`config.mk`:
```
export PLATFORM = asap7
export DESIGN_NAME = tensor_stage_buffer_flat
export DESIGN_NICKNAME = d
export VERILOG_FILES = /design/src/rtl/tensor_stage_buffer_if.sv /design/src/rtl/tensor_stage_buffer.sv /design/src/flat_wrapper.sv
export SDC_FILE = /design/constraint.sdc
export NUM_CORES = 1
export LEC_CHECK = 0
export BUFFER_PORTS_ARGS = -buffer_cell BUFx2_ASAP7_75t_R
export CORE_MARGIN = 0.75
export CORE_UTILIZATION = 40
export CORNER = WC
export CTS_CLUSTER_SIZE = 20
export DETAILED_ROUTE_END_ITERATION = 7
export PLACE_DENSITY = 0.59
export SLEW_MARGIN = 20
export SYNTH_ARGS = -nofsm -noshare
export SYNTH_HDL_FRONTEND = slang
export SYNTH_SLANG_ARGS = --single-unit
```
`constraint.sdc`:
```
# times in ps, capacitances in fF
create_clock -name clk -period 561 [get_ports clk]
set_input_delay 28.05 -clock clk [delete_from_list [all_inputs] [get_ports clk]]
set_output_delay 28.05 -clock clk [all_outputs]
set_load 2 [all_outputs]
```
`src/rtl/tensor_stage_buffer_if.sv`:
```
// Bus bundle between the DMA / compute array and tensor_stage_buffer.
// master drives strobes and write data; slave is the staging buffer.
interface tensor_stage_buffer_if #(
    parameter int DATAWIDTH  = 8,
    parameter int DEPTH_LOG2 = 4
);
    logic [DATAWIDTH-1:0]  mem_rdata;
    logic                  tensor_wen;
    logic                  tensor_ren;
    logic [1:0]            set;
    logic                  finished_transfer;
    logic                  a_rd_en;
    logic                  b_rd_en;
    logic [DATAWIDTH-1:0]  a_rdata;
    logic [DATAWIDTH-1:0]  b_rdata;
    logic                  a_rvalid;
    logic                  b_rvalid;
    logic                  x_wr_en;
    logic [DATAWIDTH-1:0]  x_wdata;
    logic [DATAWIDTH-1:0]  mem_wdata;
    logic                  mem_wen;
    logic                  ab_done;
    logic                  ab_ready;
    logic [DEPTH_LOG2:0]   a_count;
    logic [DEPTH_LOG2:0]   b_count;
    logic [DEPTH_LOG2:0]   x_count;
    logic                  a_full;
    logic                  b_full;
    logic                  x_full;
    logic                  a_empty;
    logic                  b_empty;
    logic                  x_empty;
    logic [2:0]            err;

    modport slave (
        input  mem_rdata, tensor_wen, tensor_ren, set,
        input  finished_transfer, a_rd_en, b_rd_en,
        input  x_wr_en, x_wdata, ab_done,
        output a_rdata, b_rdata, a_rvalid, b_rvalid,
        output mem_wdata, mem_wen, ab_ready,
        output a_count, b_count, x_count,
        output a_full, b_full, x_full,
        output a_empty, b_empty, x_empty, err
    );

    modport master (
        output mem_rdata, tensor_wen, tensor_ren, set,
        output finished_transfer, a_rd_en, b_rd_en,
        output x_wr_en, x_wdata, ab_done,
        input  a_rdata, b_rdata, a_rvalid, b_rvalid,
        input  mem_wdata, mem_wen, ab_ready,
        input  a_count, b_count, x_count,
        input  a_full, b_full, x_full,
        input  a_empty, b_empty, x_empty, err
    );
endinterface

```
`src/rtl/tensor_stage_buffer.sv`:
```
// Operand FIFOs A/B and result FIFO X between DMA and compute array.
// Optional TSB_OVF_CHECK_EN adds sticky overflow/underflow flags on err.
module tensor_stage_buffer #(
    parameter int DATAWIDTH  = 8,
    parameter int DEPTH_LOG2 = 4
) (
    input  logic                  clk,
    input  logic                  rst,
    tensor_stage_buffer_if.slave  bus
);
    localparam int DEPTH = 1 << DEPTH_LOG2;
    localparam int CW    = DEPTH_LOG2 + 1;

    typedef logic [DATAWIDTH-1:0]  data_t;
    typedef logic [DEPTH_LOG2-1:0] ptr_t;
    typedef logic [CW-1:0]         cnt_t;

    localparam cnt_t FULL = cnt_t'(DEPTH);

    // index 0 = A, 1 = B, 2 = X
    data_t mem_q [3][DEPTH];
    ptr_t  wptr_q [3];
    ptr_t  wptr_d [3];
    ptr_t  rptr_q [3];
    ptr_t  rptr_d [3];
    cnt_t  cnt_q  [3];
    cnt_t  cnt_d  [3];
    data_t wdata  [3];

    logic [2:0] push;
    logic [2:0] pop;
    logic [2:0] push_ok;
    logic [2:0] pop_ok;

    data_t a_rdata_q, b_rdata_q, mem_wdata_q;
    logic  a_rvalid_q, b_rvalid_q, mem_wen_q;
    logic  a_loaded_q, a_loaded_d;
    logic  b_loaded_q, b_loaded_d;
    logic  ab_ready_q;

    always_comb begin
        push[0]  = bus.tensor_wen && (bus.set == 2'd0);
        push[1]  = bus.tensor_wen && (bus.set == 2'd1);
        push[2]  = bus.x_wr_en;
        pop[0]   = bus.a_rd_en;
        pop[1]   = bus.b_rd_en;
        pop[2]   = bus.tensor_ren && (bus.set == 2'd2);
        wdata[0] = bus.mem_rdata;
        wdata[1] = bus.mem_rdata;
        wdata[2] = bus.x_wdata;
        push_ok  = '0;
        pop_ok   = '0;
        for (int i = 0; i < 3; i++) begin
            pop_ok[i]  = pop[i] && (cnt_q[i] != '0);
            // full FIFO takes a push only alongside an accepted pop
            push_ok[i] = push[i] && ((cnt_q[i] != FULL) || pop_ok[i]);
            wptr_d[i]  = wptr_q[i] + ptr_t'(push_ok[i]);
            rptr_d[i]  = rptr_q[i] + ptr_t'(pop_ok[i]);
            cnt_d[i]   = cnt_q[i] + cnt_t'(push_ok[i])
                       - cnt_t'(pop_ok[i]);
        end
    end

    always_comb begin
        a_loaded_d = a_loaded_q;
        b_loaded_d = b_loaded_q;
        if (bus.ab_done) begin
            a_loaded_d = 1'b0;
            b_loaded_d = 1'b0;
        end
        if (bus.finished_transfer && (bus.set == 2'd0))
            a_loaded_d = 1'b1;
        if (bus.finished_transfer && (bus.set == 2'd1))
            b_loaded_d = 1'b1;
    end

    // storage is not reset; occupancy alone defines valid entries
    always_ff @(posedge clk) begin
        for (int i = 0; i < 3; i++)
            if (push_ok[i] && !rst)
                mem_q[i][wptr_q[i]] <= wdata[i];
    end

    always_ff @(posedge clk) begin
        if (rst) begin
            for (int i = 0; i < 3; i++) begin
                wptr_q[i] <= '0;
                rptr_q[i] <= '0;
                cnt_q[i]  <= '0;
            end
            a_rdata_q   <= '0;
            b_rdata_q   <= '0;
            mem_wdata_q <= '0;
            a_rvalid_q  <= 1'b0;
            b_rvalid_q  <= 1'b0;
            mem_wen_q   <= 1'b0;
            a_loaded_q  <= 1'b0;
            b_loaded_q  <= 1'b0;
            ab_ready_q  <= 1'b0;
        end else begin
            for (int i = 0; i < 3; i++) begin
                wptr_q[i] <= wptr_d[i];
                rptr_q[i] <= rptr_d[i];
                cnt_q[i]  <= cnt_d[i];
            end
            a_rvalid_q <= pop_ok[0];
            b_rvalid_q <= pop_ok[1];
            mem_wen_q  <= pop_ok[2];
            if (pop_ok[0])
                a_rdata_q <= mem_q[0][rptr_q[0]];
            if (pop_ok[1])
                b_rdata_q <= mem_q[1][rptr_q[1]];
            if (pop_ok[2])
                mem_wdata_q <= mem_q[2][rptr_q[2]];
            a_loaded_q <= a_loaded_d;
            b_loaded_q <= b_loaded_d;
            ab_ready_q <= a_loaded_d & b_loaded_d;
        end
    end

    assign bus.a_rdata   = a_rdata_q;
    assign bus.b_rdata   = b_rdata_q;
    assign bus.mem_wdata = mem_wdata_q;
    assign bus.a_rvalid  = a_rvalid_q;
    assign bus.b_rvalid  = b_rvalid_q;
    assign bus.mem_wen   = mem_wen_q;
    assign bus.ab_ready  = ab_ready_q;
    assign bus.a_count   = cnt_q[0];
    assign bus.b_count   = cnt_q[1];
    assign bus.x_count   = cnt_q[2];
    assign bus.a_full    = (cnt_q[0] == FULL);
    assign bus.b_full    = (cnt_q[1] == FULL);
    assign bus.x_full    = (cnt_q[2] == FULL);
    assign bus.a_empty   = (cnt_q[0] == '0);
    assign bus.b_empty   = (cnt_q[1] == '0);
    assign bus.x_empty   = (cnt_q[2] == '0);

`ifdef TSB_OVF_CHECK_EN
    logic [2:0] err_q;

    always_ff @(posedge clk) begin
        if (rst)
            err_q <= '0;
        else
            err_q <= err_q | (push & ~push_ok) | (pop & ~pop_ok);
    end

    assign bus.err = err_q;
`else
    assign bus.err = 3'b000;
`endif
endmodule

```
`src/flat_wrapper.sv`:
```
// flat-port wrapper written by rule: the top's interface ports become plain ports
module tensor_stage_buffer_flat 
#(
    parameter int DATAWIDTH  = 8,
    parameter int DEPTH_LOG2 = 4
)
  (clk, rst, bus_mem_rdata, bus_tensor_wen, bus_tensor_ren, bus_set, bus_finished_transfer, bus_a_rd_en, bus_b_rd_en, bus_x_wr_en, bus_x_wdata, bus_ab_done, bus_a_rdata, bus_b_rdata, bus_a_rvalid, bus_b_rvalid, bus_mem_wdata, bus_mem_wen, bus_ab_ready, bus_a_count, bus_b_count, bus_x_count, bus_a_full, bus_b_full, bus_x_full, bus_a_empty, bus_b_empty, bus_x_empty, bus_err);
  tensor_stage_buffer_if #(.DATAWIDTH(DATAWIDTH), .DEPTH_LOG2(DEPTH_LOG2)) bus_i ();
  input  logic clk;
  input  logic rst;
  input wire logic [$bits(bus_i.mem_rdata)-1:0] bus_mem_rdata;
  input wire logic [$bits(bus_i.tensor_wen)-1:0] bus_tensor_wen;
  input wire logic [$bits(bus_i.tensor_ren)-1:0] bus_tensor_ren;
  input wire logic [$bits(bus_i.set)-1:0] bus_set;
  input wire logic [$bits(bus_i.finished_transfer)-1:0] bus_finished_transfer;
  input wire logic [$bits(bus_i.a_rd_en)-1:0] bus_a_rd_en;
  input wire logic [$bits(bus_i.b_rd_en)-1:0] bus_b_rd_en;
  input wire logic [$bits(bus_i.x_wr_en)-1:0] bus_x_wr_en;
  input wire logic [$bits(bus_i.x_wdata)-1:0] bus_x_wdata;
  input wire logic [$bits(bus_i.ab_done)-1:0] bus_ab_done;
  output wire logic [$bits(bus_i.a_rdata)-1:0] bus_a_rdata;
  output wire logic [$bits(bus_i.b_rdata)-1:0] bus_b_rdata;
  output wire logic [$bits(bus_i.a_rvalid)-1:0] bus_a_rvalid;
  output wire logic [$bits(bus_i.b_rvalid)-1:0] bus_b_rvalid;
  output wire logic [$bits(bus_i.mem_wdata)-1:0] bus_mem_wdata;
  output wire logic [$bits(bus_i.mem_wen)-1:0] bus_mem_wen;
  output wire logic [$bits(bus_i.ab_ready)-1:0] bus_ab_ready;
  output wire logic [$bits(bus_i.a_count)-1:0] bus_a_count;
  output wire logic [$bits(bus_i.b_count)-1:0] bus_b_count;
  output wire logic [$bits(bus_i.x_count)-1:0] bus_x_count;
  output wire logic [$bits(bus_i.a_full)-1:0] bus_a_full;
  output wire logic [$bits(bus_i.b_full)-1:0] bus_b_full;
  output wire logic [$bits(bus_i.x_full)-1:0] bus_x_full;
  output wire logic [$bits(bus_i.a_empty)-1:0] bus_a_empty;
  output wire logic [$bits(bus_i.b_empty)-1:0] bus_b_empty;
  output wire logic [$bits(bus_i.x_empty)-1:0] bus_x_empty;
  output wire logic [$bits(bus_i.err)-1:0] bus_err;
  assign bus_i.mem_rdata = bus_mem_rdata;
  assign bus_i.tensor_wen = bus_tensor_wen;
  assign bus_i.tensor_ren = bus_tensor_ren;
  assign bus_i.set = bus_set;
  assign bus_i.finished_transfer = bus_finished_transfer;
  assign bus_i.a_rd_en = bus_a_rd_en;
  assign bus_i.b_rd_en = bus_b_rd_en;
  assign bus_i.x_wr_en = bus_x_wr_en;
  assign bus_i.x_wdata = bus_x_wdata;
  assign bus_i.ab_done = bus_ab_done;
  assign bus_a_rdata = bus_i.a_rdata;
  assign bus_b_rdata = bus_i.b_rdata;
  assign bus_a_rvalid = bus_i.a_rvalid;
  assign bus_b_rvalid = bus_i.b_rvalid;
  assign bus_mem_wdata = bus_i.mem_wdata;
  assign bus_mem_wen = bus_i.mem_wen;
  assign bus_ab_ready = bus_i.ab_ready;
  assign bus_a_count = bus_i.a_count;
  assign bus_b_count = bus_i.b_count;
  assign bus_x_count = bus_i.x_count;
  assign bus_a_full = bus_i.a_full;
  assign bus_b_full = bus_i.b_full;
  assign bus_x_full = bus_i.x_full;
  assign bus_a_empty = bus_i.a_empty;
  assign bus_b_empty = bus_i.b_empty;
  assign bus_x_empty = bus_i.x_empty;
  assign bus_err = bus_i.err;
  tensor_stage_buffer #(.DATAWIDTH(DATAWIDTH), .DEPTH_LOG2(DEPTH_LOG2)) u_core (.clk(clk), .rst(rst), .bus(bus_i));
endmodule
```
# [After elaboration in Yosys (flattened, before gate mapping)]
# Memories as Yosys holds them, arrays and structs flattened.
# Cells that the tools add are included.
[op_classes] n_addsub=12 multipliers=0 div_mod_pow=0 n_lt_le_gt_ge=9 n_eq_ne=8 shifts=0 n_mux=40 n_bitwise=16 n_reduce_logical=29
[ops] op="128-bit 2-to-1 mux" count=5
[ops] op="128-bit OR reduction" count=1
[ops] op="8-bit binary-select mux with 4-bit select" count=3
[ops] op="8-bit demux with 4-bit select" count=3
[ops] op="8-bit 2-to-1 mux" count=9
[ops] op="5-bit >= comparator, second input constant" count=6
[ops] op="4-bit NOT with 5-bit output" count=6
[ops] op="4-bit by 1-bit adder with 4-bit output" count=6
[ops] op="4-bit 2-to-1 mux" count=6
[ops] op="1-bit logical AND" count=17
[ops] op="5-bit by 1-bit adder with 5-bit output" count=3
[ops] op="5-bit equality test, second input constant" count=3
[ops] op="5-bit logical NOT" count=3
[ops] op="5-bit by 1-bit less-than comparator with 1-bit output, second input constant" count=3
[ops] op="5-bit 2-to-1 mux" count=3
[ops] op="5-bit != test, second input constant" count=3
[ops] op="5-bit nonzero test" count=3
[ops] op="5-bit by 1-bit subtractor with 5-bit output" count=3
[ops] op="1-bit 2-to-1 mux" count=10
[ops] op="1-bit OR" count=9
[ops] op="1-bit logical OR" count=3
[ops] op="2-bit by 1-bit equality test with 1-bit output, second input constant" count=1
[ops] op="2-bit equality test, second input constant" count=1
[ops] op="2-bit logical NOT" count=1
[ops] op="other kinds (3)" count=3
[word_totals] reg_bits=30 latch_bits=0 ramBits=423 romBits=0 inputBits=27 out_inout_bits=52 elab_cells=127 n_memories=4
[mem_list] name="u_core.mem_q" depth=3 width=128 read_ports=3 rd_ports_with_merged_regs=0 wr=2 line_no="tensor_stage_buffer.sv:21" source="data_t mem_q [3][DEPTH];"
[mem_list] name="u_core.cnt_q" depth=3 width=5 read_ports=3 rd_ports_with_merged_regs=0 wr=3 line_no="tensor_stage_buffer.sv:26" source="cnt_t cnt_q [3];"
[mem_list] name="u_core.rptr_q" depth=3 width=4 read_ports=3 rd_ports_with_merged_regs=0 wr=3 line_no="tensor_stage_buffer.sv:24" source="ptr_t rptr_q [3];"
[mem_list] name="u_core.wptr_q" depth=3 width=4 read_ports=3 rd_ports_with_merged_regs=0 wr=3 line_no="tensor_stage_buffer.sv:22" source="ptr_t wptr_q [3];"

# [Depth between registers and ports, before layout]
# Gate-level depths: netlist of the first run.
# An unclocked memory read counts as a cell.
[depth] ltp_word=10 depth_mapped=12 depth_no_buf=9

# [Least setup slack after synthesis of the first run]
# OpenSTA, ideal clock, no wires.
[synth_path] path_type="register to register" startpoint="memory u_core.cnt_q[0][1] (netlist name)" endpoint="memory u_core.cnt_q[0][4] (netlist name)" setup_ps=28.1 t_arrival_ps=573.3 t_required_ps=532.9 slack_ps=-40.4 stages_incl_launch_ff=13 n_path_buf=3 period_less_slack_ps=601.4 path_cell_list="DFFHQNx1 AND3x2 AND4x1 BUFx6f BUFx12f OR2x2 BUFx3 NOR2x1 FAx1 NOR2x1 AO32x1 XNOR2x2 AND2x2"
[synth_lines] element="start: declaration" line_no="tensor_stage_buffer.sv:26"

==> reports/qor.csv, run 1 <==
stage;metric;value;unit
cts;root_buffer;BUFx8;
route;wl_m4;451;um
placed_design;numPortBuffers;75;
cts;clk_latency;153;ps
timing;setup_ws;26.8;ps
setup_path;cp-startpoint;u_core.cnt_q[0][7]$_SDFF_PP0_;
route;ant_nets;0;
timing;fin_crit_sh;95.2;%
cts;clock_path_buffers;3;
final_layout;instances_no_fill;2733;
grt;grt_use_total;8.93;%
setup_path;crit_arrival;668;ps
final_layout;mostFrequentLayoutCell;DFFHQNx1;
route;via_per_inst;7.62;
cts;numCtsBuffers;28;
route;wl_m2;2930;um
setup_path;path_delay_family;simple AND/OR/NAND/NOR gates;
final_layout;finalInstanceArea;332;sq um
cts;cts-resized-gates;0;
cts;cts_tree;built;
synthesis;synth_area_leaders;DFFHQNx1 41%, NAND2x1 12%, OA21x2 7.0%, OA211x2 5.3%, AO21x1 5.1%;
cts;path_clk_slew;25;ps
grt;grt_pass1_wl;10200;um
min_path;hold_end;u_core.mem_q[0][54]$_DFFE_PP_;
min_path;worstHoldStart;bus_mem_rdata[6];
final_layout;antennaDiodeCount;0;
grt;grt_pass1_vias;18700;
run;maxCapViolCount;0;
setup_path;critical_path_depth;9;
placed_design;placed_cell_area;317;sq um
synthesis;ys_types;40;
synthesis;syn_area;319;sq um
floorplan;die_area;884;sq um
setup_path;crit_path_start_kind;register;
synthesis;yosys_warnings;5;
synthesis;yosysSeqAreaShare;41.4;%
setup_path;required;694;ps
setup_path;cp_common_cell;NOR2x1;
cts;htree_levels;1;
timing;report.final.setup_viol;0;
floorplan;pin_count;79;
power;ir_drop;2770;uV
placed_design;gp_congestion;0.549;
cts;cts_sinks;453;
synthesis;synth_top_cell_area_share;41.4;%
setup_path;r2r_start;u_core.cnt_q[0][7]$_SDFF_PP0_;
power;power_leakage;4190;nW
grt;grt_max_degree;70;
floorplan;num_rows;104;
setup_path;cp_num_buf_inv;0;
synthesis;ys.flop_type;DFFHQNx1;
route;wl_m3;3220;um
setup_path;rr_worst_depth;9;
floorplan;initial_core_util;40.3;%
setup_path;crit_path_end_kind;register;
timing;hold_viol_final;0;
final_layout;nets;2480;
synthesis;ys_seq_elements;453;
setup_path;rrSetupSlack;27;ps
timing;slew_headroom;24.3;%
floorplan;floorplan.core_area;792;sq um
floorplan;fp.dieW;29.7;um
setup_path;r2r-end;u_core.cnt_q[0][9]$_SDFF_PP0_;
setup_path;cp_max_fo;6;
floorplan;die_y;29.7;um
route;route.detailed.drc;0;
final_layout;syn2layout_area_growth;4.16;%
synthesis;async_flop_share;0;%
timing;period_minus_slack;534;ps
route;wl_per_cell;2.45;um
synthesis;avgSynthCellArea;0.130;sq um
min_path;hp-class;in2reg;
placed_design;place_hpwl;4450;um
synthesis;yosysTopAreaCell;DFFHQNx1;
grt;grt_overflow;0;
min_path;hold_depth;3;
timing;max_clock_freq;1870;MHz
route;top_layer;M5;
setup_path;path_cells;NAND2x1 > OR5x1 > NAND2x2 > NOR2x1 > FAx1 > NOR2x1 > AO32x1 > XNOR2x2 > AND2x2;
timing;worst_slew_pin_slew;242;ps
final_layout;final_util;42.0;%
route;vias;20800;
timing;hold_slack;4.35;ps
synthesis;synth_cells;2451;
route;drt_iter0_drc;519;
setup_path;path_class;reg2reg;
final_layout;mostFrequentLayoutCells;450 x DFFHQNx1, 436 x NAND2x1, 218 x OA21x2, 205 x BUFx2, 201 x INVx1;
route;first_pass_iters;4;
timing;clock_skew;19.3;ps
power;power_density;6380;nW/um^2
timing;rsz0062_at_grt;false;
route;drt_wl_total;6710;um
setup_path;cp_slowest_cell;DFFHQNx1;
setup_path;slowest_delay;109;ps
outcome;status;completed;
final_layout;drive_gt1_share;32.7;%
timing;final_max_slew_viol_count;0;
placed_design;dp_cells;2632;
placed_design;post-place-ws;21.7;ps
-- cell families (layout without fill, tap and decap cells) --
group	Yosys count	count (layout)	share of synthesized area, %
AND/OR/NAND/NOR	811	811	22.8
buffers and inverters	452	471	9.77
XOR/XNOR	23	23	1.16
flip-flops	453	453	41.4
adder cells (fa/ha/maj)	3	3	0.192
other	1	3	0.0137
AO/OA/AOI/OAI	708	708	24.6
-- worst reg2reg max path: cells and delay by family (launching register included) --
family          cells  stage delay, ps
compound gates      1              53
xor+xnor            1              45
fa+ha+maj           1              64
flops               1             109
simple gates        6             248
-- worst max path at each step --
stage                                     end  slack (ps)
2_1_floorplan   u_core.cnt_q[0][4]$_SDFF_PP0_         -30
3_3_place_gp    u_core.cnt_q[0][9]$_SDFF_PP0_          29
3_5_place_dp    u_core.cnt_q[0][9]$_SDFF_PP0_          22
4_1_cts        u_core.mem_q[0][179]$_DFFE_PP_          23
5_1_grt         u_core.cnt_q[0][9]$_SDFF_PP0_           7
6_report        u_core.cnt_q[0][9]$_SDFF_PP0_          27
-- synthesized netlist by cell type, drive strengths merged, types with 4 or more instances --
library cell and count:
AND2 104, AND3 47, AND5 7, AO21 189
AO211 4, AO221 16, AO32 5, AOI221 32
BUF 241, DFFHQN 453, INV 211, NAND2 437
NOR2 106, NOR3 4, OA21 218, OA211 146
OA33 16, OAI21 78, OR2 13, OR3 52
OR4 23, OR5 17, XNOR2 21
-- report_power, final --
part / switching, mW / internal, mW
Combinational: 0.292 / 0.282
Sequential: 0.0631 / 0.900
Clock: 0.273 / 0.304
Total: 0.628 / 1.49
-- flip-flops by register name (all words and copies together), names as in the netlist, 8 cells and up --
signal,cells
u_core.wptr_q,12
u_core.cnt_q,15
u_core.bus.mem_wdata,8
u_core.bus.a_rdata,8
u_core.bus.b_rdata,8
u_core.mem_q,384
u_core.rptr_q,12
-- repair_timing --
action	4_1_cts	5_1_grt
hold buffers	47	0
endpoints found under the hold margin	314	0
setup buffers	0	0
-- routing by layer --
metal,vias up,global-route usage (%)
M3,908,18.0
M1,8142,-
M4,110,1.27
M2,11700,22.8
M5,0,1.14
M7,-,0
M6,0,0
-- area by class of cell --
cell class | instances | area [sq um]
flip-flops and latches | 453 | 132
fillers | 3886 | 459
multi-input cells | 1545 | 156
tie cells | 3 | 0.131
repair buffers | 208 | 15.6
clock buffers | 46 | 10.4
inverters | 211 | 9.39
well taps | 261 | 7.61
clock inverters | 6 | 1.17
-- through the flow --
stage / power, mW / TNS [ps]
6_report: 2.12 / 0
5_1_grt: 2.18 / 0
4_1_cts: 2.13 / 0
3_5_place_dp: 1.56 / 0
3_3_place_gp: 1.56 / 0
2_1_floorplan: 1.49 / -57.2
(Power assumes the default switching activity.)
==> inputs of run 2 (changes only) <==
--- a/config.mk
+++ b/config.mk
@@ -6,12 +6,13 @@
 export NUM_CORES = 1
 export LEC_CHECK = 0
 export BUFFER_PORTS_ARGS = -buffer_cell BUFx2_ASAP7_75t_R
-export CORE_MARGIN = 0.75
+export CORE_MARGIN = 3
 export CORE_UTILIZATION = 40
 export CORNER = WC
 export CTS_CLUSTER_SIZE = 20
 export DETAILED_ROUTE_END_ITERATION = 7
 export PLACE_DENSITY = 0.59
+export SKIP_CTS_REPAIR_TIMING = 1
 export SLEW_MARGIN = 20
 export SYNTH_ARGS = -nofsm -noshare
 export SYNTH_HDL_FRONTEND = slang
==> reports/qor.csv, run 2 (synthesis results as in run 1) <==
stage;metric;value;unit;change
placed_design;dp_cells;2628;;was 2632
final_layout;drive_gt1_share;32.5;%;was 32.7%
final_layout;largest_reg_flops;384;;unchanged
grt;grt_overflow;0;;unchanged
timing;worst_slew_pin_slew;221;ps;was 242 ps
timing;hold_viol_final;0;;unchanged
outcome;status;completed;;unchanged
floorplan;initial_core_util;40.7;%;was 40.3%
min_path;worstHoldStart;bus_x_wr_en;;was bus_mem_rdata[6]
setup_path;crit_path_start_kind;register;;unchanged
route;wl_m3;3120;um;was 3220 um
final_layout;final_util;42.3;%;was 42.0%
run;maxCapViolCount;0;;unchanged
setup_path;rrSetupSlack;28;ps;was 27 ps
cts;cts_sinks;453;;unchanged
setup_path;crit_arrival;658;ps;was 668 ps
placed_design;post-place-ws;29.4;ps;was 21.7 ps
route;wl_m4;491;um;was 451 um
setup_path;crit_path_end_kind;register;;unchanged
placed_design;numPortBuffers;75;;unchanged
min_path;hp-class;in2reg;;unchanged
final_layout;antennaDiodeCount;0;;unchanged
floorplan;die_y;34.2;um;was 29.7 um
min_path;hold_end;u_core.cnt_q[0][11]$_SDFF_PP0_;;was u_core.mem_q[0][54]$_DFFE_PP_
route;wl_per_cell;2.46;um;was 2.45 um
route;vias;20600;;was 20800
setup_path;rr_worst_depth;9;;unchanged
cts;path_clk_slew;24;ps;was 25 ps
setup_path;path_class;reg2reg;;unchanged
floorplan;pin_count;79;;unchanged
grt;grt_pass1_vias;18100;;was 18700
timing;rsz0062_at_grt;false;;unchanged
final_layout;mostFrequentLayoutCell;DFFHQNx1;;unchanged
route;route.detailed.drc;0;;unchanged
setup_path;required;686;ps;was 694 ps
placed_design;placed_cell_area;317;sq um;about the same
timing;fin_crit_sh;95.0;%;was 95.2%
cts;clock_path_buffers;3;;unchanged
final_layout;finalInstanceArea;331;sq um;was 332 sq um
timing;slew_headroom;30.9;%;was 24.3%
route;drt_wl_total;6710;um;about the same
final_layout;syn2layout_area_growth;3.91;%;was 4.16%
timing;clock_skew;14.6;ps;was 19.3 ps
final_layout;mostFrequentLayoutCells;450 x DFFHQNx1, 436 x NAND2x1, 218 x OA21x2, 200 x INVx1, 198 x BUFx2;;was 450 x DFFHQNx1, 436 x NAND2x1, 218 x OA21x2, 205 x BUFx2, 201 x INVx1
final_layout;instances_no_fill;2723;;was 2733
cts;htree_levels;1;;unchanged
route;ant_nets;0;;unchanged
min_path;hold_depth;5;;was 3
route;via_per_inst;7.57;;was 7.62
timing;final_max_slew_viol_count;0;;unchanged
grt;grt_pass1_wl;10100;um;was 10200 um
floorplan;fp.dieW;34.2;um;was 29.7 um
setup_path;r2r-end;u_core.cnt_q[0][9]$_SDFF_PP0_;;unchanged
power;power_leakage;4190;nW;about the same
setup_path;r2r_start;u_core.cnt_q[0][7]$_SDFF_PP0_;;unchanged
power;ir_drop;2340;uV;was 2770 uV
placed_design;gp_congestion;0.548;;was 0.549
route;first_pass_iters;6;;was 4
floorplan;num_rows;103;;was 104
route;drt_iter0_drc;534;;was 519
final_layout;fillers;3820;;was 3886
grt;grt_max_degree;50;;was 70
floorplan;die_area;1170;sq um;was 884 sq um
timing;period_minus_slack;533;ps;was 534 ps
setup_path;cp_max_fo;6;;unchanged
power;power_density;6230;nW/um^2;was 6380 nW/um^2
cts;root_buffer;BUFx8;;unchanged
timing;max_clock_freq;1880;MHz;was 1870 MHz
timing;report.final.setup_viol;0;;unchanged
cts;cts_tree;built;;unchanged
placed_design;place_hpwl;4540;um;was 4450 um
floorplan;floorplan.core_area;784;sq um;was 792 sq um
timing;hold_slack;8.77;ps;was 4.35 ps
grt;grt_use_total;6.50;%;was 8.93%
cts;clk_latency;142;ps;was 153 ps
route;wl_m2;2960;um;was 2930 um
timing;setup_ws;28.1;ps;was 26.8 ps
final_layout;nets;2482;;was 2480
cts;numCtsBuffers;27;;was 28
[run 2: cell count changes in the layout (fill, tap and decap cells not counted), sizes merged]
| cell | delta |
|---|---|
| INV | -4 |
| BUF | -2 |
| CKINVDC | -1 |
[run 2: per-stage QoR]
step	total power [mW]	setup TNS, ps
6_report	2.06	0
5_1_grt	2.14	0
4_1_cts	2.08	0
3_5_place_dp	1.56	0
3_3_place_gp	1.56	0
2_1_floorplan	1.49	-57.2
[run 2: final cells by class]
| cell class | instances | area (sq um) | share of cell area, % |
|---|---|---|---|
| timing repair buffer | 211 | 16.6 | 5.01 |
| clock inverter | 1 | 0.321 | 0.0968 |
| inverter | 211 | 9.40 | 2.84 |
| sequential | 453 | 132 | 39.9 |
| multi-input combinational | 1545 | 156 | 47.0 |
| tie | 3 | 0.131 | 0.0396 |
| clock buffer | 41 | 9.51 | 2.87 |
| tap | 258 | 7.52 | 2.27 |
[run 2: layer usage]
metal,GRT usage [%],share of wire [%]
M2,16.1,44
M3,12.7,46
M4,1.64,7.3
M5,1.01,2.1
M6,0,0
M7,0,0
[run 2: worst max-delay path, stage by stage, from the launching register on]
cell	delay, ps
DFFHQNx1	107
NAND2x1	30
OR5x1	94
NAND2x2	36
NOR2x1	29
FAx1	65
NOR2x1	29
AO32x1	52
XNOR2x2	45
AND2x2	28
[run 2: power by group]
part           switching [mW]  total (mW)  leakage, nW  internal (mW)
clock network           0.251       0.524          201          0.273
registers              0.0660       0.968         1450          0.900
logic                   0.288       0.573         2530          0.283
total                   0.605        2.06         4190           1.46
[run 2: worst max-delay path by stage]
stage                                             start                             to  slack, ps
final                     u_core.cnt_q[0][7]$_SDFF_PP0_  u_core.cnt_q[0][9]$_SDFF_PP0_         28
after global routing      u_core.cnt_q[0][7]$_SDFF_PP0_  u_core.cnt_q[0][9]$_SDFF_PP0_          4
after CTS                 u_core.cnt_q[0][7]$_SDFF_PP0_  u_core.cnt_q[0][9]$_SDFF_PP0_         30
after detailed placement  u_core.cnt_q[0][7]$_SDFF_PP0_  u_core.cnt_q[0][9]$_SDFF_PP0_         29
after global placement    u_core.cnt_q[0][7]$_SDFF_PP0_  u_core.cnt_q[0][9]$_SDFF_PP0_         29
after floorplan           u_core.cnt_q[0][1]$_SDFF_PP0_  u_core.cnt_q[0][4]$_SDFF_PP0_        -30
==> inputs of run 3 (changes only) <==
--- a/config.mk
+++ b/config.mk
@@ -7,11 +7,12 @@
 export LEC_CHECK = 0
 export BUFFER_PORTS_ARGS = -buffer_cell BUFx2_ASAP7_75t_R
 export CORE_MARGIN = 3
-export CORE_UTILIZATION = 40
+export CORE_UTILIZATION = 35
 export CORNER = WC
 export CTS_CLUSTER_SIZE = 20
 export DETAILED_ROUTE_END_ITERATION = 7
-export PLACE_DENSITY = 0.59
+export GPL_ROUTABILITY_DRIVEN = 0
+export PLACE_DENSITY = 0.53
 export SKIP_CTS_REPAIR_TIMING = 1
 export SLEW_MARGIN = 20
 export SYNTH_ARGS = -nofsm -noshare
==> reports/qor.csv, run 3 (synthesis results as in run 1) <==
stage;metric;value;unit;change
route;first_pass_iters;4;;was 6
run;maxCapViolCount;0;;unchanged
floorplan;die_area;1310;sq um;was 1170 sq um
route;drt_wl_total;7100;um;was 6710 um
route;ant_nets;0;;unchanged
cts;root_buffer;BUFx8;;unchanged
final_layout;mostFrequentLayoutCells;450 x DFFHQNx1, 436 x NAND2x1, 218 x OA21x2, 200 x INVx1, 195 x BUFx2;;was 450 x DFFHQNx1, 436 x NAND2x1, 218 x OA21x2, 200 x INVx1, 198 x BUFx2
final_layout;regArea;132;sq um;unchanged
floorplan;fp.dieW;36.2;um;was 34.2 um
final_layout;antennaDiodeCount;0;;unchanged
setup_path;path_class;reg2reg;;unchanged
placed_design;numPortBuffers;75;;unchanged
route;route.detailed.drc;0;;unchanged
cts;cts_tree;built;;unchanged
final_layout;mostFrequentLayoutCell;DFFHQNx1;;unchanged
grt;grt_max_degree;41;;was 50
power;power_leakage;4220;nW;was 4190 nW
timing;period_minus_slack;540;ps;was 533 ps
outcome;status;completed;;unchanged
setup_path;r2r_start;u_core.cnt_q[0][7]$_SDFF_PP0_;;unchanged
setup_path;cp-startpoint;u_core.cnt_q[0][7]$_SDFF_PP0_;;unchanged
floorplan;die_y;36.2;um;was 34.2 um
setup_path;crit_path_end_kind;register;;unchanged
cts;numCtsBuffers;28;;was 27
timing;max_clock_freq;1850;MHz;was 1880 MHz
route;drt_iter0_drc;415;;was 534
route;wl_per_cell;2.58;um;was 2.46 um
floorplan;floorplan.core_area;895;sq um;was 784 sq um
grt;grt_use_total;6.17;%;was 6.50%
floorplan;initial_core_util;35.6;%;was 40.7%
timing;setup_tns;0;ps;unchanged
cts;path_clk_slew;24;ps;about the same
power;power_density;6470;nW/um^2;was 6230 nW/um^2
final_layout;syn2layout_area_growth;4.47;%;was 3.91%
final_layout;drive_gt1_share;32.7;%;was 32.5%
route;vias;20600;;about the same
floorplan;num_rows;110;;was 103
grt;grt_pass1_wl;10400;um;was 10100 um
timing;slew_headroom;25.8;%;was 30.9%
floorplan;pin_count;79;;unchanged
grt;grt_pass1_vias;17900;;was 18100
setup_path;r2r-end;u_core.cnt_q[0][9]$_SDFF_PP0_;;unchanged
cts;clk_latency;147;ps;was 142 ps
min_path;hold_end;u_core.cnt_q[0][6]$_SDFF_PP0_;;was u_core.cnt_q[0][11]$_SDFF_PP0_
min_path;worstHoldStart;rst;;was bus_x_wr_en
power;ir_drop;2950;uV;was 2340 uV
final_layout;nets;2480;;was 2482
timing;report.final.setup_viol;0;;unchanged
timing;setup_ws;20.8;ps;was 28.1 ps
placed_design;placed_cell_area;318;sq um;was 317 sq um
final_layout;largest_reg_flops;384;;unchanged
final_layout;multi_input_area;156;sq um;unchanged
placed_design;post-place-ws;21.5;ps;was 29.4 ps
setup_path;rrSetupSlack;21;ps;was 28 ps
final_layout;finalInstanceArea;333;sq um;was 331 sq um
placed_design;place_hpwl;4820;um;was 4540 um
cts;htree_levels;1;;unchanged
final_layout;fillers;4244;;was 3820
route;via_per_inst;7.49;;was 7.57
cts;clock_path_buffers;3;;unchanged
setup_path;rr_worst_depth;9;;unchanged
setup_path;crit_arrival;668;ps;was 658 ps
timing;clock_skew;17.7;ps;was 14.6 ps
min_path;hold_depth;3;;was 5
grt;grt_overflow;0;;unchanged
timing;rsz0062_at_grt;false;;unchanged
timing;worst_slew_pin_slew;237;ps;was 221 ps
timing;fin_crit_sh;96.3;%;was 95.0%
setup_path;crit_path_start_kind;register;;unchanged
cts;cts_sinks;453;;unchanged
setup_path;required;689;ps;was 686 ps
timing;hold_viol_final;0;;unchanged
setup_path;cp_max_fo;6;;unchanged
placed_design;dp_cells;2654;;was 2628
timing;final_max_slew_viol_count;0;;unchanged
final_layout;instances_no_fill;2746;;was 2723
min_path;hp-class;in2reg;;unchanged
==> run 3: critical path: stages, from the launching register on <==
cell	delay (ps)
DFFHQNx1	108
NAND2x1	33
OR5x1	94
NAND2x2	36
NOR2x1	30
FAx1	65
NOR2x1	30
AO32x1	54
XNOR2x2	45
AND2x2	28
==> run 3: per-stage QoR <==
stage	power (mW)	utilization (%)	hold slack, ps
2_1_floorplan	1.49	-	40.8
3_3_place_gp	1.57	35.6	74.7
3_5_place_dp	1.58	35.6	75.6
4_1_cts	2.17	36.9	-55.8
5_1_grt	2.23	37.2	1.61
6_report	2.16	37.2	2.26
==> run 3: area by class of cell <==
class / count / share of cell area (%)
timing repair buffer: 208 / 4.74
tap: 276 / 2.42
tie: 3 / 0.0394
multi-input combinational: 1545 / 46.7
inverter: 211 / 2.82
clock inverter: 3 / 0.0744
sequential: 453 / 39.7
clock buffer: 47 / 3.49
==> run 3: how the worst max path moves through the flow <==
stage,to,slack [ps],cells past startpoint
after floorplan,u_core.cnt_q[0][4]$_SDFF_PP0_,-30,12
after global placement,u_core.cnt_q[0][9]$_SDFF_PP0_,29,9
after detailed placement,u_core.cnt_q[0][9]$_SDFF_PP0_,21,9
after CTS,u_core.cnt_q[0][9]$_SDFF_PP0_,23,9
after global routing,u_core.cnt_q[0][9]$_SDFF_PP0_,3,9
final,u_core.cnt_q[0][9]$_SDFF_PP0_,21,9
==> run 3: power breakdown <==
group | internal, mW | switching, mW | leakage (nW)
Combinational | 0.285 | 0.294 | 2510
Sequential | 0.900 | 0.0671 | 1450
Clock | 0.339 | 0.267 | 250
==> run 3: metal layers <==
layer | vias to the layer above | share of wire, % | routed length, um | global-route usage [%]
M3 | 834 | 46 | 3290 | 12.0
M4 | 102 | 8.7 | 621 | 2.11
M6 | 0 | 0 | 0 | 0
M5 | 0 | 2.4 | 167 | 1.07
M1 | 8141 | - | - | -
M7 | - | 0 | 0 | 0
M2 | 11500 | 43 | 3020 | 14.8
